## src/rtl/bcd_pkg.sv

```systemverilog
// Shared constants, state type and helpers for the digit-serial BCD add/sub block.
package bcd_pkg;

  localparam int         NIBBLE_W = 4;
  localparam logic [3:0] BCD_MAX  = 4'd9;

  // Control states of the serial add/sub sequencer.
  typedef enum logic [1:0] {
    IDLE = 2'd0,
    RUN  = 2'd1,
    DONE = 2'd2
  } state_t;

  // Nine's complement of one BCD digit; with an initial carry of 1 this
  // turns the digit adder into a ten's-complement subtractor.
  function automatic logic [NIBBLE_W-1:0] nines_comp(input logic [NIBBLE_W-1:0] nibble);
    return BCD_MAX - nibble;
  endfunction

endpackage

```

## src/rtl/bcd_digit_adder.sv

```systemverilog
// Single-digit decimal adder: digit = (x + y + cin) mod 10, cout = sum >= 10.
// Inputs are expected to be 0..9, so the raw sum never exceeds 19.
module bcd_digit_adder
  import bcd_pkg::*;
(
  input  logic [NIBBLE_W-1:0] x,
  input  logic [NIBBLE_W-1:0] y,
  input  logic                cin,
  output logic [NIBBLE_W-1:0] digit,
  output logic                cout
);

  logic [NIBBLE_W:0] w_t;

  // Binary add then decimal correction by subtracting ten when needed.
  always_comb begin
    w_t = {1'b0, x} + {1'b0, y} + {{NIBBLE_W{1'b0}}, cin};
    if (w_t >= 5'd10) begin
      digit = NIBBLE_W'(w_t - 5'd10);
      cout  = 1'b1;
    end else begin
      digit = w_t[NIBBLE_W-1:0];
      cout  = 1'b0;
    end
  end

endmodule

```

## src/rtl/bcd_serial_addsub.sv

```systemverilog
// Digit-serial packed-BCD adder/subtractor, one digit per clock, LSD first.
// Handshakes: a transfer happens on a rising clk edge where valid && ready;
// the producer holds valid and data stable until that edge, and the block
// holds out_valid, sum, cout and err stable until it sees out_ready.
module bcd_serial_addsub
  import bcd_pkg::*;
#(
  parameter int DIGITS = 4
) (
  input  logic                       clk,
  input  logic                       rst_n,
  input  logic                       in_valid,
  output logic                       in_ready,
  input  logic                       mode,
  input  logic [NIBBLE_W*DIGITS-1:0] a,
  input  logic [NIBBLE_W*DIGITS-1:0] b,
  output logic                       out_valid,
  input  logic                       out_ready,
  output logic [NIBBLE_W*DIGITS-1:0] sum,
  output logic                       cout,
  output logic                       err,
  output logic [1:0]                 dbg_state
);

  localparam int W     = NIBBLE_W * DIGITS;
  localparam int CNT_W = (DIGITS > 1) ? $clog2(DIGITS) : 1;

  state_t              r_state;
  logic [CNT_W-1:0]    r_cnt;
  logic [W-1:0]        r_a;
  logic [W-1:0]        r_b;
  logic                r_mode;
  logic                r_carry;
  logic                r_err_lat;
  logic [W-1:0]        r_sum;
  logic                r_out_valid;
  logic                r_cout;
  logic                r_err;

  logic                w_bad;
  logic [NIBBLE_W-1:0] w_x;
  logic [NIBBLE_W-1:0] w_y;
  logic [NIBBLE_W-1:0] w_digit;
  logic                w_cout;

  // Flag any non-decimal nibble in either incoming operand.
  always_comb begin
    w_bad = 1'b0;
    for (int i = 0; i < DIGITS; i++) begin
      if (a[i*NIBBLE_W +: NIBBLE_W] > BCD_MAX || b[i*NIBBLE_W +: NIBBLE_W] > BCD_MAX)
        w_bad = 1'b1;
    end
  end

  // Operands are shifted right each digit, so the current digit is always the low nibble.
  always_comb begin
    w_x = r_a[NIBBLE_W-1:0];
    w_y = r_mode ? nines_comp(r_b[NIBBLE_W-1:0]) : r_b[NIBBLE_W-1:0];
  end

  bcd_digit_adder u_digit_adder (
    .x     (w_x),
    .y     (w_y),
    .cin   (r_carry),
    .digit (w_digit),
    .cout  (w_cout)
  );

  // Sequencer: capture, one digit per cycle, then present and hold the result.
  always_ff @(posedge clk) begin
    if (!rst_n) begin
      r_state     <= IDLE;
      r_cnt       <= '0;
      r_a         <= '0;
      r_b         <= '0;
      r_mode      <= 1'b0;
      r_carry     <= 1'b0;
      r_err_lat   <= 1'b0;
      r_sum       <= '0;
      r_out_valid <= 1'b0;
      r_cout      <= 1'b0;
      r_err       <= 1'b0;
    end else begin
      case (r_state)
        IDLE: begin
          if (in_valid) begin
            // Bad operands are replaced by zero so nothing undefined reaches the adder.
            r_a       <= w_bad ? '0 : a;
            r_b       <= w_bad ? '0 : b;
            r_mode    <= mode;
            r_carry   <= mode;
            r_err_lat <= w_bad;
            r_cnt     <= '0;
            r_state   <= RUN;
          end
        end
        RUN: begin
          r_sum[r_cnt*NIBBLE_W +: NIBBLE_W] <= w_digit;
          r_carry <= w_cout;
          r_a     <= r_a >> NIBBLE_W;
          r_b     <= r_b >> NIBBLE_W;
          r_cnt   <= r_cnt + 1'b1;
          if (r_cnt == CNT_W'(DIGITS - 1))
            r_state <= DONE;
        end
        DONE: begin
          // First DONE cycle registers the final flags; out_valid rises after it.
          if (!r_out_valid) begin
            r_out_valid <= 1'b1;
            r_cout      <= r_err_lat ? 1'b0 : r_carry;
            r_err       <= r_err_lat;
          end else if (out_ready) begin
            r_out_valid <= 1'b0;
            r_state     <= IDLE;
          end
        end
        default: r_state <= IDLE;
      endcase
    end
  end

  assign in_ready  = (r_state == IDLE);
  assign out_valid = r_out_valid;
  assign sum       = r_err ? '0 : r_sum;
  assign cout      = r_cout;
  assign err       = r_err;
  assign dbg_state = r_state;

endmodule

```

## config.mk

```make
export PLATFORM = ihp-sg13g2
export DESIGN_NAME = bcd_serial_addsub
export DESIGN_NICKNAME = d
export VERILOG_FILES = /design/src/rtl/bcd_pkg.sv /design/src/rtl/bcd_digit_adder.sv /design/src/rtl/bcd_serial_addsub.sv
export SDC_FILE = /design/constraint.sdc
export NUM_CORES = 1
export LEC_CHECK = 0
export BUFFER_PORTS_ARGS = -buffer_cell sg13g2_buf_2
export CAP_MARGIN = 5
export CORE_AREA = 20 20 124 229
export CTS_CLUSTER_DIAMETER = 150
export DETAILED_ROUTE_END_ITERATION = 16
export DIE_AREA = 0 0 144 249
export PLACE_DENSITY = 0.47
export REMOVE_ABC_BUFFERS = 1
export SLEW_MARGIN = 20
export SYNTH_ARGS = -nofsm -noshare
export SYNTH_HDL_FRONTEND = slang
export SYNTH_SLANG_ARGS = --single-unit
```

## constraint.sdc

```tcl
create_clock -name clk -period 3 [get_ports clk]
set_input_delay 0.6 -clock clk [delete_from_list [all_inputs] [get_ports clk]]
set_output_delay 0.6 -clock clk [all_outputs]
set_load 0.02 [all_outputs]
```

==> metrics.log, run 1 <==
[metrics] run status: finished with violations
[metrics] violated checks: fanout limit
[metrics] maximum VDD drop: 3.916 mV
[metrics] number of hold violations in the final report: 0
[metrics] initial antenna violation count: 0
[metrics] die boundary width: 144 um
[metrics] DRC violations left: 0
[metrics] critical path data arrival time: 2.02 ns
[metrics] R2R setup slack: 1.15 ns
[metrics] post-synthesis instance total: 411
[metrics] overall track demand over capacity in global routing: 5.743%
[metrics] I/O pin count: 59
[metrics] clock sinks: 58
[metrics] Yosys cell types: 32
[metrics] Tap Count: 0
[metrics] vias after detailed routing: 3220
[metrics] number of max-cap violations: 0
[metrics] maximum buffer depth of the clock tree: 2
[metrics] worst path required time: 3.16 ns
[metrics] area share of the largest cell type after synthesis: 45.36%
[metrics] final antenna diode count: 0
[metrics] number of filler cells placed in the layout: 1424
[metrics] synthesis-stage register bit count: 58
[metrics] clock transition at the register clock pins on the worst setup and hold paths after CTS: 0.03 ns
[metrics] final routed wirelength across all metal layers: 14390 um
[metrics] number of optimization iterations in the first detailed-route pass: 4
[metrics] Critical Setup Path Class: reg -> reg
[metrics] IO Port Bufs: 58
[metrics] GRT Residual Overflow: 0
[metrics] number of buffers added by the clock tree synthesis step: 17
[metrics] register share of total power: 45.5%
[metrics] fin crit share: 61.73%
[metrics] TritonCTS clock tree: done
[metrics] Sequential Area: 2841 um2
[metrics] weighted congestion reported at the end of routability-driven placement: 0.5155
[metrics] number of global-route vias before repair: 3198
[metrics] sequential element share of the synthesized area: 45.36%
[metrics] DR WL/cell: 25.98 um
[metrics] die height: 249 um
[metrics] pins over their fanout limit: 1
[metrics] level count of the clock H-tree: 4
[metrics] maximum fanout encountered on the critical timing path: 6
[metrics] Max-slew headroom: 74.71%
[metrics] net switching power of the design: 0.4646 mW
[metrics] setup repair after global routing missed its margin: false
[metrics] Detailed Place HPWL: 11680 um
[metrics] fraction of final layout cells with drive strength greater than 1: 14.44%
[metrics] maximum operating frequency: 540.0 MHz
[metrics] fraction of power spent switching nets: 18.99%
[metrics] final setup violation count: 0
[metrics] first-pass GRT wire length: 22100 um
[metrics] Power Density: 309.0 nW/um2
[metrics] leakage component of the power: 857.4 nW
[metrics] cell-internal power: 1.981 mW
[metrics] Top FF cell, synth: sg13g2_dfrbpq_1
[metrics] Hold-fix buffers, CTS: 0
[metrics] drt via density: 5.812
[metrics] CORE AREA: 21160 um2
[metrics] clock skew after layout: 0.009740 ns
[metrics] classification of the worst-slack hold path: reg -> reg
[metrics] dominant cell type by area after synthesis: sg13g2_dfrbpq_1
[metrics] Logic pwr share: 9.3%
[metrics] final net count: 587
[metrics] starting density of the core: 29.60%
[metrics] die area: 35860 um2
[metrics] clock root buffer: sg13g2_buf_8
[metrics] synthesis warning total: 1
[metrics] shortest period the worst path allows: 1.852 ns
[metrics] total area of multi-input combinational cells: 3028 um2
[metrics] average cell area after synthesis: 15.24 um2
[metrics] worst slack on hold paths: 0.3185 ns
[metrics] Final Max Slew Viols: 0
[metrics] number of nets with antenna violations after routing: 0
[metrics] area growth from synthesis to final layout: 26.35%
[metrics] largest net degree at the start of global routing: 17
[metrics] drt first-iter violations: 107
[metrics] top area cells in the synthesized netlist: sg13g2_dfrbpq_1, sg13g2_o21ai_1, sg13g2_a21oi_1
[metrics] Worst-Skew Late Latency: 0.30 ns
[metrics] number of buffers added for setup after CTS: 0
[metrics] Rows: 54
[metrics] transition time at the pin with the least slew margin: 0.6342 ns
[metrics] Setup TNS: 0 ns
[metrics] summed instance area of the synthesized netlist: 6265 um2
[metrics] number of resized instances in the post-cts repair step: 0
[metrics] part of the total power dissipated in the clock network: 45.2%
[metrics] capturing element type of the critical path: flip-flop
[metrics] critical path startpoint category: flip-flop
[metal layers]
layer	global-route usage (%)	wire length, um	vias up
Metal5	0	0	-
Metal2	16.07	7944	1433
Metal3	7.982	5862	69
Metal4	0.01305	588	0
Metal1	-	-	1718
[cells by family after synthesis]
family,count (synthesis),synth area share (%)
AND/OR/NAND/NOR,160,22.16
buffers and inverters,41,6.198
flip-flops,58,45.36
other,1,0.1159
XOR/XNOR,13,3.012
AO/OA/AOI/OAI,126,19.69
multiplexers,12,3.476
[placed cells by master, fill, tap and decap left out, types with 25 or more instances in the layout]
| master | count |
|---|---|
| sg13g2_dfrbpq_1 | 58 |
| sg13g2_buf_1 | 36 |
| sg13g2_o21ai_1 | 64 |
| sg13g2_buf_2 | 58 |
| sg13g2_tiehi | 58 |
| sg13g2_a21oi_1 | 36 |
| sg13g2_nor2b_1 | 29 |
| sg13g2_nor2_1 | 37 |
| sg13g2_nor3_1 | 29 |
| sg13g2_nand2_1 | 25 |
[Yosys cell counts, drive strengths merged (5+ instances only)]
master,number
a22oi,13
buf,31
mux2,12
xnor2,11
nand2,25
nor2b,29
nor2,37
o21ai,64
a221oi,9
dfrbpq,58
inv,10
nand4,5
a21oi,37
and2,16
nand3,6
nor3,29
[flip-flops by register name (all words and copies together) (netlist names)]
register	count
r_carry	1
r_a	16
r_b	16
r_err_lat	1
out_valid	1
r_cnt	2
err	1
cout	1
r_mode	1
dbg_state	2
r_sum	16
[worst max-delay path, stage by stage, from the launching register on]
cell	delay [ns]
sg13g2_dfrbpq_1	0.22
sg13g2_buf_1	0.13
sg13g2_or2_2	0.15
sg13g2_a221oi_1	0.28
sg13g2_nor3_1	0.18
sg13g2_o21ai_1	0.13
sg13g2_a221oi_1	0.09
sg13g2_nor3_1	0.36
sg13g2_mux2_1	0.18
[worst paths after layout]
kind                            startpoint  cells past startpoint       end
worst min-delay path                r_a[6]                      2    r_a[6]
worst max-delay path               r_carry                      8  r_sum[1]
worst min register to register      r_a[6]                      2    r_a[6]
worst max register to register     r_carry                      8  r_sum[1]
[final cells by class]
cell class | instances | area share, %
Clock buffer | 17 | 9.466
Inverter | 10 | 0.7105
Multi-Input combinational cell | 311 | 38.25
Timing Repair Buffer | 94 | 9.947
Clock inverter | 6 | 0.4126
Sequential cell | 58 | 35.89
Tie cell | 58 | 5.317
[metrics by stage]
step | power, mW | instances | area, um2 | worst slack (ns) | util (%)
2_1_floorplan | 1.256 | 437 | 6347 | 1.267 | -
3_3_place_gp | 1.348 | 531 | 7134 | 1.075 | 33.71
3_5_place_dp | 1.350 | 531 | 7134 | 1.053 | 33.71
4_1_cts | 2.472 | 554 | 7916 | 1.071 | 37.41
5_1_grt | 2.537 | 554 | 7916 | 0.8945 | 37.41
6_report | 2.446 | 554 | 7916 | 1.148 | 37.41
[power by group through the flow]
| stage | clock, mW | combinational (mW) | sequential, mW |
|---|---|---|---|
| 2_1_floorplan | 0 | 0.135 | 1.12 |
| 3_3_place_gp | 0 | 0.227 | 1.12 |
| 6_report | 1.11 | 0.227 | 1.11 |
| 3_5_place_dp | 0 | 0.229 | 1.12 |
| 5_1_grt | 1.16 | 0.257 | 1.12 |
| 4_1_cts | 1.13 | 0.230 | 1.11 |
No activity file was read; power rests on OpenSTA's default activity.
==> inputs of run 2 (changes only) <==
--- a/config.mk
+++ b/config.mk
@@ -11,7 +11,7 @@
 export CTS_CLUSTER_DIAMETER = 150
 export DETAILED_ROUTE_END_ITERATION = 16
 export DIE_AREA = 0 0 144 249
-export PLACE_DENSITY = 0.47
+export PLACE_DENSITY = 0.49
 export REMOVE_ABC_BUFFERS = 1
 export SLEW_MARGIN = 20
 export SYNTH_ARGS = -nofsm -noshare
==> constraint.sdc (replaced) <==
create_clock -name clk -period 1.6 [get_ports clk]
set_input_delay 0.32 -clock clk [delete_from_list [all_inputs] [get_ports clk]]
set_output_delay 0.32 -clock clk [all_outputs]
set_load 0.02 [all_outputs]
==> run 2 against run 1 <==
  * The flow still finishes with violations (fanout limit)
  * First-iteration DRC count rose by 37%
  * Die area is the same
  * Power rose by 89%
  * Wire length increased by 1.9%
  * Combinational power grew 100%
  * Clock-buffer cell count did not move
  * Clock power grew 87%
  * Register-to-register slack got worse by 1.0 ns
  * Sequential share of layout area is 1.0 points lower
  * Via count is 3.9% higher
  * Critical path depth is 2 higher
  * Largest cell class unchanged
  * Largest power group unchanged
==> metrics.log, run 2 (synthesis results as in run 1) <==
[metrics] clock root buffer: sg13g2_buf_8
[metrics] leakage component of the power: 843.8 nW (-1.6%)
[metrics] GR Metal2 Demand/Resource: 16.88% (+0.81 points)
[metrics] clock sinks: 58 (unchanged)
[metrics] die area: 35860 um2 (unchanged)
[metrics] cell area after placement: 7321 um2 (+2.6%)
[metrics] total area of multi-input combinational cells: 3039 um2 (+0.36%)
[metrics] maximum operating frequency: 666.9 MHz (+24%)
[metrics] ordered cell list for the critical path: xor2_1 > a21o_2 > xnor2_1 > buf_1 > buf_1 > nand4_1 > o21ai_1 > a221oi_1 > buf_2 > a21oi_1
[metrics] number of hold violations in the final report: 0 (unchanged)
[metrics] die height: 249 um (unchanged)
[metrics] Final Max Slew Viols: 0 (unchanged)
[metrics] fin crit share: 93.71% (+32 points)
[metrics] clock skew after layout: 0.007028 ns (-0.002712 ns)
[metrics] DR WL/cell: 25.28 um (-2.7%)
[metrics] die boundary width: 144 um (unchanged)
[metrics] number of buffers added by the clock tree synthesis step: 17 (unchanged)
[metrics] final net count: 613 (+4.4%)
[metrics] critical-path cell with the highest stage delay: sg13g2_dfrbpq_2
[metrics] final antenna diode count: 0 (unchanged)
[metrics] vias after detailed routing: 3346 (+3.9%)
[metrics] CORE AREA: 21160 um2 (unchanged)
[metrics] fraction of final layout cells with drive strength greater than 1: 16.55% (+2.1 points)
[metrics] maximum buffer depth of the clock tree: 2 (unchanged)
[metrics] Most Frequent Cell on Critical Path: sg13g2_buf_1
[metrics] number of nets with antenna violations after routing: 0 (unchanged)
[metrics] number of global-route vias before repair: 3357 (+5.0%)
[metrics] classification of the worst-slack hold path: in -> reg
[metrics] most utilized layer in the global route result: Metal2
[metrics] weighted congestion reported at the end of routability-driven placement: 0.5145 (-0.19%)
[metrics] first-pass GRT wire length: 22620 um (+2.3%)
[metrics] initial antenna violation count: 0 (unchanged)
[metrics] transition time at the pin with the least slew margin: 0.4259 ns (-0.2083 ns)
[metrics] maximum VDD drop: 15.23 mV (+290%)
[metrics] Regs by FF count: r_a: 16 flops, r_b: 16 flops, r_sum: 16 flops
[metrics] starting density of the core: 29.60% (unchanged)
[metrics] Worst-Skew Late Latency: 0.29 ns (about the same)
[metrics] Sequential Area: 2845 um2 (+0.13%)
[metrics] most frequent standard cell in the layout excluding fill and tap cells: sg13g2_buf_2
[metrics] GRT Residual Overflow: 0 (unchanged)
[metrics] cell-internal power: 3.742 mW (+89%)
[metrics] number of max-cap violations: 0 (unchanged)
[metrics] DRC violations left: 0 (unchanged)
[metrics] part of the total power dissipated in the clock network: 44.9% (-0.3 points)
[metrics] Hold-fix buffers, CTS: 0 (unchanged)
[metrics] fraction of power spent switching nets: 19.17% (+0.18 points)
[metrics] worst path required time: 1.77 ns (-1.39 ns)
[metrics] largest net degree at the start of global routing: 17 (unchanged)
[metrics] capturing element type of the critical path: flip-flop
[metrics] level count of the clock H-tree: 4 (unchanged)
[metrics] cell count after placement: 552 (+4.0%)
[metrics] violated checks: fanout limit
[metrics] IO Port Bufs: 58 (unchanged)
[metrics] TritonCTS clock tree: done
[metrics] shortest period the worst path allows: 1.499 ns (-0.3524 ns)
[metrics] filler-free cell count of the finished design: 580 (+4.7%)
[metrics] Max-slew headroom: 83.02% (+8.3 points)
[metrics] final routed wirelength across all metal layers: 14660 um (+1.9%)
[metrics] commonest non-fill, non-tap cells in the layout: sg13g2_buf_2, sg13g2_o21ai_1, sg13g2_tiehi
[metrics] Layout Utilization: 38.56% (+1.2 points)
[metrics] Detailed Place HPWL: 11790 um (+0.98%)
[metrics] I/O pin count: 59 (unchanged)
[metrics] area growth from synthesis to final layout: 30.26%
[metrics] total power after layout: 4.630 mW (+89%)
[metrics] maximum fanout encountered on the critical timing path: 6 (unchanged)
[metrics] net switching power of the design: 0.8876 mW (+91%)
[metrics] global routing usage on Metal3: 7.587% (-0.39 points)
[metrics] run status: finished with violations
[metrics] drt first-iter violations: 147 (+37%)
[metrics] critical path startpoint category: flip-flop
[metrics] Critical Setup Path Class: reg -> reg
[metrics] overall track demand over capacity in global routing: 5.843% (+0.10 points)
[metrics] total non-filler cell area in the finished layout: 8161 um2 (+3.1%)
[metrics] number of optimization iterations in the first detailed-route pass: 4 (unchanged)
[metrics] grt Metal4 use: 0.2087% (+0.20 points)
[metrics] clock transition at the register clock pins on the worst setup and hold paths after CTS: 0.03 ns (about the same)
[metrics] pins over their fanout limit: 1 (unchanged)
[metrics] register share of total power: 45.0% (-0.5 points)
[metrics] final setup violation count: 0 (unchanged)
[metrics] Rows: 54 (unchanged)
[metrics] Power Density: 567.3 nW/um2 (+84%)
[metrics] number of filler cells placed in the layout: 1408 (-1.1%)
[metrics] critical path data arrival time: 1.67 ns (-0.35 ns)
[metrics] Logic pwr share: 10.0% (+0.7 points)
[metrics] peak per-stage delay on the critical path: 0.22 ns (-0.14 ns)
[metrics] drt via density: 5.769 (-0.75%)
[metrics] Tap Count: 0 (unchanged)
run 2: cell types whose count changed in the layout (fill, tap and decap cells not counted):
cell | previous run | this run
sg13g2_nand2_2 | 0 | 1
sg13g2_buf_8 | 1 | 2
sg13g2_buf_2 | 58 | 68
sg13g2_nor3_1 | 29 | 28
sg13g2_dfrbpq_2 | 0 | 2
sg13g2_buf_1 | 36 | 50
sg13g2_buf_4 | 0 | 1
sg13g2_dfrbpq_1 | 58 | 56
sg13g2_nor3_2 | 0 | 1
sg13g2_nand2_1 | 25 | 24
run 2: timing repair:
action / 4_1_cts / 5_1_grt
setup buffers: 0 / 5
gates resized for setup: 0 / 6
setup endpoints to repair: 0 / 12
run 2: per-layer routing:
metal / routed length, um / part of all wire [%]
Metal2: 8483 / 58
Metal3: 5456 / 37
Metal4: 721 / 4.9
Metal5: 0 / 0
run 2: final cells by class:
type | instances | share of cell area, %
repair buffers | 120 | 12.47
tie cells | 58 | 5.158
multi-input cells | 311 | 37.24
inverters | 10 | 0.6892
clock inverters | 6 | 0.4002
clock buffers | 17 | 9.182
flip-flops and latches | 58 | 34.86
run 2: worst max-delay path: cells and delay by family (launching register included):
| kind | cells | cell delay, ns |
|---|---|---|
| AOI/OAI and AO/OA | 4 | 0.39 |
| xor gates and xnor gates | 2 | 0.31 |
| buffers and inverters | 3 | 0.33 |
| DFF | 1 | 0.22 |
| and+or+nand+nor | 1 | 0.14 |
run 2: power groups by stage:
stage               sequential, mW  combinational [mW]  clock [mW]
floorplan                     2.10               0.253           0
global placement              2.10               0.446           0
detailed placement            2.10               0.448           0
CTS                           2.08               0.450        2.13
global route                  2.09               0.521        2.20
finish                        2.08               0.464        2.08
run 2: per-stage QoR:
step | hold WS [ns] | setup WS, ns | setup TNS (ns)
floorplan | 0.2925 | 0.004787 | 0
global placement | 0.3093 | 0.07613 | 0
detailed placement | 0.3109 | 0.04882 | 0
CTS | 0.1940 | 0.04704 | 0
global route | 0.1968 | -0.02719 | -0.03800
finish | 0.2141 | 0.1006 | 0
run 2: final timing paths:
kind | from | end | slack [ns] | cells past startpoint
worst max register to register | r_mode | r_sum[14] | 0.10 | 10
worst min-delay path | b[4] | r_b[4] | 0.21 | 3
worst min register to register | r_b[4] | r_b[4] | 0.32 | 2
worst max-delay path | r_mode | r_sum[14] | 0.10 | 10
==> inputs of run 3 (changes only) <==
--- a/config.mk
+++ b/config.mk
@@ -5,13 +5,14 @@
 export SDC_FILE = /design/constraint.sdc
 export NUM_CORES = 1
 export LEC_CHECK = 0
+export ABC_AREA = 1
 export BUFFER_PORTS_ARGS = -buffer_cell sg13g2_buf_2
 export CAP_MARGIN = 5
-export CORE_AREA = 20 20 124 229
+export CORE_AREA = 20 20 116 214
 export CTS_CLUSTER_DIAMETER = 150
 export DETAILED_ROUTE_END_ITERATION = 16
-export DIE_AREA = 0 0 144 249
-export PLACE_DENSITY = 0.49
+export DIE_AREA = 0 0 136 234
+export PLACE_DENSITY = 0.5
 export REMOVE_ABC_BUFFERS = 1
 export SLEW_MARGIN = 20
 export SYNTH_ARGS = -nofsm -noshare
==> run 3 against run 2 <==
  * Sequential power about the same
  * Power is 2.2% lower
  * Die area down 11%
  * Wire length fell by 17%
  * Clock-buffer cell count is the same
  * Global-route usage down 0.13 points
  * Area after synthesis is 14% lower
  * Non-clock buffer count fell by 24
  * The run still ends with fanout limit unresolved
  * Cell area shrank 11%
  * Combinational power is 18% lower
==> metrics.log, run 3 <==
[metrics] run status: finished with violations
[metrics] violated checks: fanout limit
[metrics] synthesis-stage register bit count: 58 (unchanged)
[metrics] TritonCTS clock tree: done
[metrics] initial antenna violation count: 0 (unchanged)
[metrics] endpoint with the worst hold slack: r_a[12]
[metrics] clock sinks: 58 (unchanged)
[metrics] most frequent standard cell in the layout excluding fill and tap cells: sg13g2_buf_2
[metrics] classification of the worst-slack hold path: in -> reg
[metrics] fraction of power spent switching nets: 18.25% (-0.92 points)
[metrics] commonest non-fill, non-tap cells in the layout: sg13g2_buf_2, sg13g2_tiehi, sg13g2_dfrbpq_1
[metrics] die height: 234 um (-6.0%)
[metrics] logic depth of the worst register-to-register path: 15 (+5)
[metrics] part of the total power dissipated in the clock network: 45.6% (+0.7 points)
[metrics] Top FF cell, synth: sg13g2_dfrbpq_1
[metrics] maximum operating frequency: 715.6 MHz (+7.3%)
[metrics] cell-internal power: 3.701 mW (-1.1%)
[metrics] register share of total power: 46.0% (+1.0 points)
[metrics] final setup violation count: 0 (unchanged)
[metrics] net switching power of the design: 0.8264 mW (-6.9%)
[metrics] routed wl Metal4: 386 um (-46%)
[metrics] most repeated cell in the gate-level netlist after synthesis: sg13g2_dfrbpq_1
[metrics] worst path required time: 1.78 ns (about the same)
[metrics] final routed wirelength across all metal layers: 12230 um (-17%)
[metrics] setup repair after global routing missed its margin: false
[metrics] critical path startpoint category: flip-flop
[metrics] I/O pin count: 59 (unchanged)
[metrics] Metal2 routed wirelength after detailed routing: 6981 um (-18%)
[metrics] most numerous cell types in the synthesized netlist: sg13g2_dfrbpq_1, sg13g2_o21ai_1, sg13g2_a21oi_1
[metrics] fraction of final layout cells with drive strength greater than 1: 17.64% (+1.1 points)
[metrics] Yosys cell types: 21 (-34%)
[metrics] top area cells in the synthesized netlist: sg13g2_dfrbpq_1, sg13g2_o21ai_1, sg13g2_a21oi_1
[metrics] Hold Path Stages: 3 (unchanged)
[metrics] area growth from synthesis to final layout: 35.42%
[metrics] post-synthesis instance total: 356 (-13%)
[metrics] maximum VDD drop: 9.942 mV (-35%)
[metrics] final net count: 549 (-10%)
[metrics] Highest Signal Layer: Metal4
[metrics] level count of the clock H-tree: 4 (unchanged)
[metrics] number of buffers added by the clock tree synthesis step: 17 (unchanged)
[metrics] overall track demand over capacity in global routing: 5.717% (-0.13 points)
[metrics] Detailed Place HPWL: 10010 um (-15%)
[metrics] Worst-Skew Late Latency: 0.29 ns (about the same)
[metrics] number of optimization iterations in the first detailed-route pass: 4 (unchanged)
[metrics] number of max-cap violations: 0 (unchanged)
[metrics] worst-case setup slack after placement: 0.1541 ns (+0.1053 ns)
[metrics] routed wl Metal3: 4864 um (-11%)
[metrics] total non-filler cell area in the finished layout: 7290 um2 (-11%)
[metrics] cell area after placement: 6497 um2 (-11%)
[metrics] Logic pwr share: 8.4% (-1.6 points)
[metrics] maximum fanout encountered on the critical timing path: 4 (-2)
[metrics] shortest period the worst path allows: 1.397 ns (-0.1021 ns)
[metrics] DR WL/cell: 23.71 um (-6.2%)
[metrics] sequential element share of the synthesized area: 52.78% (+7.4 points)
[metrics] IO Port Bufs: 58 (unchanged)
[metrics] clock transition at the register clock pins on the worst setup and hold paths after CTS: 0.03 ns (about the same)
[metrics] setup slack after layout: 0.2026 ns (+0.1021 ns)
[metrics] capturing element type of the critical path: flip-flop
[metrics] R2R Path End: r_sum[6]
[metrics] worst slack on hold paths: 0.2084 ns (-0.005661 ns)
[metrics] fin crit share: 87.34% (-6.4 points)
[metrics] DRC violations left: 0 (unchanged)
[metrics] pins over their fanout limit: 1 (unchanged)
[metrics] critical path data arrival time: 1.57 ns (-0.10 ns)
[metrics] Crit Reg-Reg Startpoint: r_mode
[metrics] first-pass GRT wire length: 19200 um (-15%)
[metrics] vias after detailed routing: 2666 (-20%)
[metrics] total area of multi-input combinational cells: 2261 um2 (-26%)
[metrics] number of nets with antenna violations after routing: 0 (unchanged)
[metrics] Regs by FF count: r_a: 16 flops, r_b: 16 flops, r_sum: 16 flops
[metrics] summed instance area of the synthesized netlist: 5383 um2 (-14%)
[metrics] dominant cell type by area after synthesis: sg13g2_dfrbpq_1
[metrics] transition time at the pin with the least slew margin: 0.3351 ns (-0.09079 ns)
[metrics] drt via density: 5.167 (-10%)
[metrics] min-delay src: a[12]
[metrics] final antenna diode count: 0 (unchanged)
[metrics] clock root buffer: sg13g2_buf_8
[metrics] R2R setup slack: 0.20 ns (+0.10 ns)
[metrics] Layout Utilization: 40.38% (+1.8 points)
[metrics] leakage component of the power: 704.1 nW (-17%)
[metrics] GRT Residual Overflow: 0 (unchanged)
[metrics] Rows: 50 (-7.4%)
[metrics] maximum buffer depth of the clock tree: 2 (unchanged)
[metrics] weighted congestion reported at the end of routability-driven placement: 0.5094 (-0.99%)
[metrics] Setup TNS: 0 ns (unchanged)
[metrics] Critical Setup Path Class: reg -> reg
[metrics] clock skew after layout: 0.005647 ns (-0.001381 ns)
[metrics] Max-slew headroom: 86.64% (+3.6 points)
[metrics] number of filler cells placed in the layout: 1176 (-16%)
[metrics] Tap Count: 0 (unchanged)
[metrics] Power Density: 621.1 nW/um2 (+9.5%)
[metrics] die boundary width: 136 um (-5.6%)
[metrics] area share of the largest cell type after synthesis: 52.78% (+7.4 points)
[metrics] CORE AREA: 18050 um2 (-15%)
[metrics] synthesis warning total: 1 (unchanged)
[metrics] number of global-route vias before repair: 2881 (-14%)
[metrics] number of hold violations in the final report: 0 (unchanged)
[metrics] die area: 31820 um2 (-11%)
[metrics] Sequential Area: 2843 um2 (about the same)
[metrics] starting density of the core: 29.82% (+0.22 points)
[metrics] drt first-iter violations: 107 (-27%)
[metrics] largest net degree at the start of global routing: 17 (unchanged)
[metrics] Hold-fix buffers, CTS: 0 (unchanged)
[metrics] average cell area after synthesis: 15.12 um2 (-0.80%)
[metrics] Final Max Slew Viols: 0 (unchanged)
## run 3: changes by cell type after synthesis, sizes merged, moves of 4 or more
cell and delta:
mux2 -12, inv +19, xnor2 -5, a21oi +15
buf -15, o21ai -12, nand2 +21, nor2b -6
a22oi -12, nor3 -8, nand3 -4, and2 -16
## run 3: worst max-delay path by stage
stage	from	endpoint	slack, ns	cells after the start
after floorplan	dbg_state[0]	r_a[12]	0.09	5
after global placement	a[5]	r_a[0]	0.20	8
after detailed placement	r_mode	r_sum[13]	0.15	11
after CTS	r_mode	r_sum[13]	0.15	11
after global routing	r_b[0]	r_sum[2]	0.02	14
final	r_mode	r_sum[6]	0.20	15
## run 3: area by class of cell
type,count,share of cell area (%)
clock inverters,6,0.4480
clock buffers,17,10.28
inverters,29,2.165
tie cells,58,5.774
repair buffers,96,11.32
multi-input cells,252,31.01
flip-flops and latches,58,39.00
## run 3: cell families (layout without fill, tap and decap cells)
group                     count (synthesis)  after routing  synth area share [%]
and+or+nand+nor                         132            132                 20.16
AOI/OAI and AO/OA                       112            112                 19.68
DFF                                      58             58                 52.78
buffers and inverters                    45            148                 5.089
xor gates and xnor gates                  8              8                 2.157
other                                     1             58                0.1348
## run 3: per-layer routing
metal	track usage [%]	up-vias
Metal3	8.107	38
Metal4	0	0
Metal5	0	-
Metal1	-	1501
Metal2	15.50	1127
## run 3: power groups by stage
stage                     Clock (mW)  Combinational, mW  Sequential (mW)
final                           2.07              0.380             2.08
after global routing            2.17              0.433             2.09
after CTS                       2.11              0.376             2.08
after detailed placement           0              0.374             2.10
after global placement             0              0.371             2.10
after floorplan                    0              0.226             2.09
## run 3: metrics by stage
step                      cells  total power [mW]
after floorplan             397             2.317
after global placement      492             2.470
after detailed placement    492             2.474
after CTS                   515             4.565
after global routing        516             4.692
final                       516             4.528
## run 3: timing repair
item	4_1_cts	5_1_grt
setup buffers	0	1
setup endpoints to repair	0	5
resized for setup	0	1
## run 3: worst max-delay path: stages, from the launching register on
cell             delay, ns
sg13g2_dfrbpq_2       0.20
sg13g2_xnor2_1        0.12
sg13g2_nand2_1        0.07
sg13g2_a21oi_2        0.07
sg13g2_o21ai_1        0.13
sg13g2_nand2_1        0.12
sg13g2_nand2_2        0.06
sg13g2_nand2_2        0.05
sg13g2_nand2_2        0.04
sg13g2_nand2_2        0.06
sg13g2_nand2_2        0.06
sg13g2_nand2_1        0.06
sg13g2_nand2_1        0.05
sg13g2_nand2_2        0.08
sg13g2_nor2b_1        0.08
sg13g2_nor2b_1        0.04
